===== src/rtl/cpu_pkg.sv =====
// cpu_pkg: shared constants and types for the fetch front end.
// Also used by the store buffer.
package cpu_pkg;

  localparam logic [31:0] RESET_VEC = 32'hBFC00000;
  localparam logic [31:0] EXC_VEC   = 32'hBFC00380;

  typedef struct packed {
    logic [31:0] pc;
    logic [31:0] inst;
    logic        adel;
  } fetch_entry_t;

  typedef enum logic {
    ST_BOOT,
    ST_RUN
  } ifq_state_e;

endpackage


===== src/rtl/sync_fifo.sv =====
// sync_fifo: power-of-two synchronous FIFO with clear.
// Push while full is accepted only together with a pop.
module sync_fifo #(
  parameter int WIDTH = 32,
  parameter int DEPTH = 4
) (
  input  logic                     clk,
  input  logic                     rst_n,
  input  logic                     i_clr,
  input  logic                     i_push,
  input  logic                     i_pop,
  input  logic [WIDTH-1:0]         i_wdata,
  output logic [WIDTH-1:0]         o_rdata,
  output logic                     o_full,
  output logic                     o_empty,
  output logic [$clog2(DEPTH):0]   o_count
);

  localparam int AW = $clog2(DEPTH);
  localparam int CW = AW + 1;

  logic [WIDTH-1:0] r_mem [DEPTH];
  logic [AW-1:0]    r_wptr;
  logic [AW-1:0]    r_rptr;
  logic [CW-1:0]    r_count;
  logic             w_push;
  logic             w_pop;

  assign o_empty = (r_count == '0);
  assign o_full  = (r_count == CW'(DEPTH));
  assign o_count = r_count;
  assign o_rdata = r_mem[r_rptr];
  assign w_pop   = i_pop && !o_empty;
  assign w_push  = i_push && (!o_full || w_pop);

  always_ff @(posedge clk or negedge rst_n) begin
    if (!rst_n) begin
      r_wptr  <= '0;
      r_rptr  <= '0;
      r_count <= '0;
      for (int i = 0; i < DEPTH; i++) r_mem[i] <= '0;
    end else if (i_clr) begin
      r_wptr  <= '0;
      r_rptr  <= '0;
      r_count <= '0;
    end else begin
      if (w_push) begin
        r_mem[r_wptr] <= i_wdata;
        r_wptr        <= r_wptr + 1'b1;
      end
      if (w_pop) r_rptr <= r_rptr + 1'b1;
      r_count <= r_count + CW'(w_push) - CW'(w_pop);
    end
  end

endmodule


===== src/rtl/if_fetch_queue.sv =====
// if_fetch_queue: fetch address generator + instruction queue to ID.
// Define IFQ_BYPASS_EN to forward a response straight to out_* when empty.
module if_fetch_queue
  import cpu_pkg::*;
#(
  parameter int          DEPTH    = 4,
  parameter logic [31:0] RESET_PC = RESET_VEC,
  parameter logic [31:0] PC_STEP  = 32'd4
) (
  input  logic        clk,
  input  logic        resetn,
  output logic        inst_sram_en,
  output logic [3:0]  inst_sram_wen,
  output logic [31:0] inst_sram_addr,
  output logic [31:0] inst_sram_wdata,
  input  logic [31:0] inst_sram_rdata,
  input  logic        br_take,
  input  logic [31:0] br_target,
  input  logic        exc_take,
  input  logic [31:0] exc_target,
  output logic        out_valid,
  input  logic        out_ready,
  output logic [31:0] out_pc,
  output logic [31:0] out_inst,
  output logic        out_adel
);

  localparam int CW = $clog2(DEPTH) + 1;

  ifq_state_e   r_state;
  logic [31:0]  r_pc;
  logic [31:0]  r_req_pc;
  logic         r_inflight;
  logic         r_req_epoch;
  logic         r_req_adel;
  logic         r_epoch;

  logic         w_redir;
  logic [31:0]  w_tgt;
  logic [31:0]  w_fpc;
  logic         w_misal;
  logic         w_run;
  logic         w_pop;
  logic         w_credit;
  logic         w_issue;
  logic         w_resp;
  logic         w_fpush;
  logic         w_fpop;
  logic         w_full;
  logic         w_empty;
  logic [CW-1:0] w_count;
  fetch_entry_t w_resp_e;
  fetch_entry_t w_head;
  fetch_entry_t w_out;

  assign w_redir  = exc_take | br_take;
  assign w_tgt    = exc_take ? exc_target : br_target;
  assign w_fpc    = w_redir ? w_tgt : r_pc;
  assign w_misal  = (w_fpc[1:0] != 2'b00);
  assign w_run    = (r_state == ST_RUN);
  assign w_pop    = out_valid && out_ready;
  // In-flight request owns a slot so its response can never be lost.
  assign w_credit = (!w_full && ((w_count + CW'(r_inflight)) < CW'(DEPTH)))
                  || w_pop;
  assign w_issue  = w_run && (w_redir || w_credit);

  assign inst_sram_en    = w_issue && !w_misal;
  assign inst_sram_addr  = w_fpc;
  assign inst_sram_wen   = 4'b0;
  assign inst_sram_wdata = 32'b0;

  assign w_resp   = r_inflight && (r_req_epoch == r_epoch) && !w_redir;
  assign w_resp_e = '{pc:   r_req_pc,
                      inst: r_req_adel ? 32'b0 : inst_sram_rdata,
                      adel: r_req_adel};

`ifdef IFQ_BYPASS_EN
  assign out_valid = !w_empty || w_resp;
  assign w_out     = (w_empty && w_resp) ? w_resp_e : w_head;
  assign w_fpush   = w_resp && !(w_empty && out_ready);
`else
  assign out_valid = !w_empty;
  assign w_out     = w_head;
  assign w_fpush   = w_resp;
`endif
  assign w_fpop    = w_pop && !w_empty;

  assign out_pc   = w_out.pc;
  assign out_inst = w_out.inst;
  assign out_adel = w_out.adel;

  sync_fifo #(
    .WIDTH ($bits(fetch_entry_t)),
    .DEPTH (DEPTH)
  ) u_fifo (
    .clk     (clk),
    .rst_n   (resetn),
    .i_clr   (w_redir),
    .i_push  (w_fpush),
    .i_pop   (w_fpop),
    .i_wdata (w_resp_e),
    .o_rdata (w_head),
    .o_full  (w_full),
    .o_empty (w_empty),
    .o_count (w_count)
  );

  always_ff @(posedge clk or negedge resetn) begin
    if (!resetn) begin
      r_state     <= ST_BOOT;
      r_pc        <= RESET_PC;
      r_req_pc    <= '0;
      r_inflight  <= 1'b0;
      r_req_epoch <= 1'b0;
      r_req_adel  <= 1'b0;
      r_epoch     <= 1'b0;
    end else begin
      unique case (r_state)
        ST_BOOT: r_state <= ST_RUN;
        ST_RUN:  r_state <= ST_RUN;
        default: r_state <= ST_BOOT;
      endcase
      r_inflight <= w_issue;
      if (w_redir) begin
        r_epoch <= ~r_epoch;
        r_pc    <= w_tgt;
      end
      if (w_issue) begin
        r_pc        <= w_fpc + PC_STEP;
        r_req_pc    <= w_fpc;
        r_req_epoch <= w_redir ? ~r_epoch : r_epoch;
        r_req_adel  <= w_misal;
      end
    end
  end

endmodule


===== config.mk =====
export PLATFORM = asap7
export DESIGN_NAME = if_fetch_queue
export DESIGN_NICKNAME = d
export VERILOG_FILES = /design/src/rtl/cpu_pkg.sv /design/src/rtl/sync_fifo.sv /design/src/rtl/if_fetch_queue.sv
export SDC_FILE = /design/constraint.sdc
export NUM_CORES = 1
export LEC_CHECK = 0
export ABC_AREA = 1
export ABC_CLOCK_PERIOD_IN_PS = 350
export BUFFER_PORTS_ARGS = -buffer_cell BUFx2_ASAP7_75t_R
export CAP_MARGIN = 0
export CORE_MARGIN = 1
export CORE_UTILIZATION = 55
export CORNER = TC
export CTS_BUF_LIST = BUFx4_ASAP7_75t_R BUFx8_ASAP7_75t_R
export DETAILED_ROUTE_END_ITERATION = 8
export GPL_TIMING_DRIVEN = 0
export PLACE_DENSITY_LB_ADDON = 0.15
export SLEW_MARGIN = 10
export SYNTH_ARGS = -nofsm -noshare
export SYNTH_HDL_FRONTEND = slang
export SYNTH_SLANG_ARGS = --single-unit

===== constraint.sdc =====
# times in ps, capacitances in fF
create_clock -name clk -period 350 [get_ports clk]
set_clock_uncertainty 15 [all_clocks]
set_input_delay 70 -clock clk [delete_from_list [all_inputs] [get_ports clk]]
set_output_delay 70 -clock clk [all_outputs]
set_load 10 [all_outputs]

---- After elaboration in Yosys (flattened, before gate mapping) ----
Cells that the tools add are included.
operators by class
  add/sub/neg operators ................... 6
  order comparisons ....................... 4
  equal/unequal tests ..................... 2
  multiplexer cells ....................... 16
  bitwise logic cells ..................... 5
  reduce and logical (&&, ||, !) cells .... 22
operators with widths
  cell                     count
  $bwmux W260              1
  $mux W65                 3
  $bmux W65 S2             1
  $demux W65 S2            1
  $mux W32                 4
  $add A32 B3 Y32 const B  1
  $logic_and A1 B1 Y1      10
  $mux W2                  4
  $add A3 B1 Y3            2
  $ge A3 B3 Y1 const B     2
  $not A2 Y3               2
  $reduce_bool A2 Y1       3
  $add A2 B1 Y2 const B    2
  $logic_not A1 Y1         4
  $eq A3 B3 Y1 const B     1
  $logic_not A3 Y1         1
  $logic_or A1 B1 Y1       3
  $lt A3 B1 Y1 const B     1
  $lt A3 B3 Y1 const B     1
  $mux W3                  1
  $sub A3 B1 Y3            1
  $not A1 Y1               2
  $reduce_and A2 Y1        1
  $eq A1 B1 Y1             1
  2 further kinds          2
storage, ports and cells
  bits in registers ....................... 336
  bits of input ports ..................... 101

---- Depth between registers and ports, before layout ----
  depth after elaboration ................. 10
  gate-level depth with buffers ........... 14

---- Cells and area by module ----
A second synthesis with hierarchy kept.
second synthesis, totals
  cells, all modules ...................... 2,280
  area, all modules ....................... 311.473 um^2
by module, submodules not included
  module          times used  cells an instance  area each (um^2)
  sync_fifo       1           1,619              229.577
  if_fetch_queue  1           661                81.896

---- Worst setup path after synthesis ----
No wires, ideal clock.
  kind .................................... in2out
  start ................................... input exc_take
  end ..................................... output inst_sram_en
  arrival time ............................ 355.9 ps
  data required time ...................... 265.0 ps
  setup slack ............................. -90.9 ps
  cell stages on the path ................. 9
  path buffers ............................ 4
  path through ............................ BUFx6f -> NOR2x2 -> BUFx6f -> BUFx4f -> BUFx3 -> AOI21x1 -> AO32x1 -> INVx1 -> NOR2x1
on the way
  longest elaborated chain between the ends .. 5
  elaborated cells between the ends (all ways) .. 8
  classes of those cells .................. 2 x mux; 1 x bitwise; 5 x reduce/logical
RTL lines
  element                                   line                                        text
  start: declaration                        if_fetch_queue.sv:19                        input logic exc_take,
  $mux W32 or $or A1 B1 Y1 (tied branches)  if_fetch_queue.sv:57, if_fetch_queue.sv:56
  $mux W32 (*)                              -
  via inst_sram_addr[1]                     if_fetch_queue.sv:14                        output logic [31:0] inst_sram_addr,
  $reduce_bool A2 Y1 (*)                    if_fetch_queue.sv:59                        assign w_misal = (w_fpc[1:0] != 2'b00);
  $logic_not A1 Y1 (*)                      if_fetch_queue.sv:67                        assign inst_sram_en = w_issue && !w_misal;
  $logic_and A1 B1 Y1 (*)                   if_fetch_queue.sv:67
  end: declaration                          if_fetch_queue.sv:12                        output logic inst_sram_en,
The timed path passes the listed nets; every way through them passes the cells marked *.

---- Worst setup path after layout ----
  start ................................... register u_fifo.r_rptr[1]
  end ..................................... output out_pc[17]
on the way
  longest elaborated chain between the ends .. 4
RTL lines
  element                                       line                  text
  start: declaration                            sync_fifo.sv:24       logic [AW-1:0] r_rptr;
  start signal: assignment                      sync_fifo.sv:51       if (w_pop) r_rptr <= r_rptr + 1'b1;
  $not A2 Y3 (not written as such)              sync_fifo.sv:32       assign o_rdata = r_mem[r_rptr];
  $bmux W65 S2                                  sync_fifo.sv:32
  $mux W65 (not written as such) (2 in series)  sync_fifo.sv:32
  end: declaration                              if_fetch_queue.sv:23  output logic [31:0] out_pc,
Every way passes these cells. The select of a mux whose other input is x is not followed.

==> impl_metrics.env <==
export IMPL_via_per_inst=7.20
export IMPL_drt_iter0_drc=476
export IMPL_io_pins=236
export IMPL_cp_data_required_time_ps=265
export IMPL_p_leak_uw=0.315
export IMPL_yosys_warnings=1
export IMPL_synth_distinct_cells=32
export IMPL_initial_core_util_pct=56.1
export IMPL_period_share_pct=119
export IMPL_crit_slowest_cell="DFFASRHQNx1"
export IMPL_grt_total_usage_pct=13.1
export IMPL_hpwlAfterDp_um=4510
export IMPL_final_core_util_pct=73.2
export IMPL_p_per_area_nw_per_um2=12800
export IMPL_fill_cells=2344
export IMPL_grt_start_max_net_pins=96
export IMPL_finalSetupTns_ps=-7999
export IMPL_period_minus_slack_ps=416
export IMPL_drcViolationCount=0
export IMPL_die_h_um=23.9
export IMPL_hold_viol_final=0
export IMPL_seqPwrFrac_pct=34.5
export IMPL_end_kind="primary output"
export IMPL_pre_cts_ws_ps=-96.0
export IMPL_cts_max_level=2
export IMPL_cp_max_fo=7
export IMPL_drv_slew=0
export IMPL_critPathKind="reg2out"
export IMPL_avgSynthCellArea_sq_um=0.140
export IMPL_antenna_left=0
export IMPL_gp_congestion=0.574
export IMPL_numCtsBuffers=41
export IMPL_synth_area_leaders="DFFASRHQNx1 (48%), AO21x1 (18%), NOR2x1 (12%)"
export IMPL_synth_area_sq_um=265
export IMPL_wl_um=6730
export IMPL_p_clk_share_pct=22.2
export IMPL_grt_pass1_wl_um=9780
export IMPL_drive_gt1_share_pct=27.3
export IMPL_peakVddDrop_uv=9980
export IMPL_yosysMostFrequentCell="AO21x1"
export IMPL_p_sw_uw=1650
export IMPL_synth_top_cell_area_share_pct=48.1
export IMPL_cell_internal_pwr_uw=2770
export IMPL_rsz0062_at_grt="yes"
export IMPL_start_kind="register"
export IMPL_die_width_um=23.9
export IMPL_cts_tree="done"
export IMPL_relSlewSlack_pct=52.8
export IMPL_via_count=20100
export IMPL_routedWlPerCell_um=2.41
export IMPL_hold_path_class="in2reg"
export IMPL_syn_to_final_growth_pct=30.5
export IMPL_ys_top_cells_by_count="AO21x1 (557), NOR2x1 (361), DFFASRHQNx1 (336), NAND2x1 (147), BUFx2 (129)"
export IMPL_rows=80
export IMPL_cts_path_max_buffers=3
export IMPL_grt_pass1_vias=17900
export IMPL_finalWorstSetupSlack_ps=-65.5
export IMPL_overflow=0
export IMPL_ys_ff_latch=336
export IMPL_p_total_uw=4420
export IMPL_drtPass1Iterations=4
export IMPL_tightest_slew_ps=151
export IMPL_slowest_delay_ps=71
export IMPL_finalInstanceArea_sq_um=346
export IMPL_clock_sinks=336
export IMPL_synth_top_cell_by_area="DFFASRHQNx1"
export IMPL_syn_inst=1893
export IMPL_cp_arrival_ps=331
export IMPL_clkTransAtPathRegs_ps=15
export IMPL_dieArea_sq_um=574
export IMPL_placed_area_sq_um=303
export IMPL_worstSkewPairLatency_ps=87
export IMPL_setup_viol=325
export IMPL_maxCapViolations=0
export IMPL_p_comb_share_pct=43.3
export IMPL_path_cells="INVx2 -> BUFx6f -> BUFx12f -> AO21x1 -> AO21x1 -> NAND2x1 -> BUFx6f"
export IMPL_path_delay_family="buffers and inverters"
export IMPL_diodes=0
export IMPL_swShare_pct=37.3
export IMPL_nets=2704
export IMPL_core_sq_um=472
export IMPL_synth_seq_area_share_pct=48.1
export IMPL_numPortBuffers=198
export IMPL_synthArstFlopShare_pct=100
export IMPL_critPathBufInv=4
export IMPL_synth_flop_cell="DFFASRHQNx1"
export IMPL_violations="setup timing"
export IMPL_ctsRootBufferMaster="BUFx8"
export IMPL_fmax_mhz=2410
export IMPL_outcome="finished with violations"
-- what timing repair did --
| item | 4_1_cts | 5_1_grt |
|---|---|---|
| hold buffers | 3 | 0 |
| endpoints found under the setup margin | 342 | 355 |
| endpoints found under the hold margin | 54 | 0 |
| cloned | 2 | 29 |
| pin swaps | 19 | 27 |
| resized for setup | 412 | 224 |
| setup buffers | 35 | 29 |
-- registers in the layout, summed over array words and instances, names as in the netlist --
register,count
r_pc,32
u_fifo.r_wptr,2
r_inflight,1
u_fifo.o_count,3
r_req_epoch,1
r_state,1
r_req_pc,32
r_epoch,1
r_req_adel,1
u_fifo.r_rptr,2
u_fifo.r_mem,260
-- layer usage --
metal / wire length [um] / GRT usage [%] / share of wire (%) / vias up
M1: - / - / - / 7180
M2: 2150 / 30.5 / 32 / 11000
M3: 3460 / 27.9 / 51 / 1736
M4: 920 / 3.20 / 14 / 204
M5: 198 / 2.74 / 2.9 / 0
M6: 0 / 0 / 0 / 0
M7: 0 / 0 / 0 / -
-- worst register-to-register path: stages (launching register included) --
cell         delay, ps
DFFASRHQNx1         61
BUFx3               26
BUFx6f              17
BUFx6f              14
AND4x1              30
OR3x2               24
BUFx3               23
NOR2x2              13
NAND2x2             20
INVx4               18
BUFx6f              25
BUFx12f             20
BUFx12f             22
NOR2x1              12
AO21x1              18
-- power groups by stage --
stage / clock [uW] / sequential [uW] / combinational (uW)
5_1_grt: 1030 / 1540 / 1970
2_1_floorplan: 0 / 1520 / 1350
3_3_place_gp: 0 / 1550 / 1630
6_report: 983 / 1520 / 1910
4_1_cts: 984 / 1510 / 1860
3_5_place_dp: 0 / 1530 / 1650
-- stage by stage --
stage / cells / hold slack [ps]
finish: 2791 / 9.40
global route: 2791 / 5.87
CTS: 2736 / 7.49
detailed placement: 2626 / 47.7
global placement: 2622 / 47.9
floorplan: 2264 / 28.3
-- cell families after synthesis --
logic type	after synthesis	share of synthesized area, %
flip-flops	336	48.1
XOR/XNOR	15	0.908
AO/OA/AOI/OAI	646	22.3
adder cells (fa/ha/maj)	1	0.0770
buffers and inverters	257	6.56
AND/OR/NAND/NOR	636	22.1
other	2	0.0330
-- final cells by class --
class | instances | area (sq um) | share of cell area, %
clock inverters | 6 | 0.394 | 0.114
plain buffers | 161 | 22.1 | 6.40
multi-input cells | 1298 | 123 | 35.7
clock buffers | 66 | 10.5 | 3.04
repair buffers | 300 | 36.6 | 10.6
flip-flops and latches | 336 | 127 | 36.8
inverters | 91 | 4.34 | 1.26
tie cells | 373 | 16.3 | 4.72
well taps | 160 | 4.67 | 1.35
-- layout by cell type (no fill, tap or decap), types with 65 or more instances in the layout --
cell and n:
DFFASRHQNx1 336, BUFx6f 129, AOI21x1 65, TIEHIx1 337, INVx1 74, NAND2x1 143
AND2x2 76, BUFx2 183, AO21x1 557, NOR2x1 317, BUFx12f 65
-- path summary, 6_finish.rpt --
check	start	to	slack, ps	cells after the start
max	u_fifo.r_rptr[1]	out_pc[17]	-66	7
min in group asynchronous	resetn	r_pc[12]	13	3
min reg2reg	r_req_pc[5]	r_req_pc[5]	48	1
min	inst_sram_rdata[1]	u_fifo.r_mem[197]	9	3
max reg2reg	u_fifo.o_count[1]	u_fifo.r_mem[178]	-29	14
max in group asynchronous	resetn	u_fifo.r_mem[160]	146	5
No activity file was read; power rests on OpenSTA's default activity.
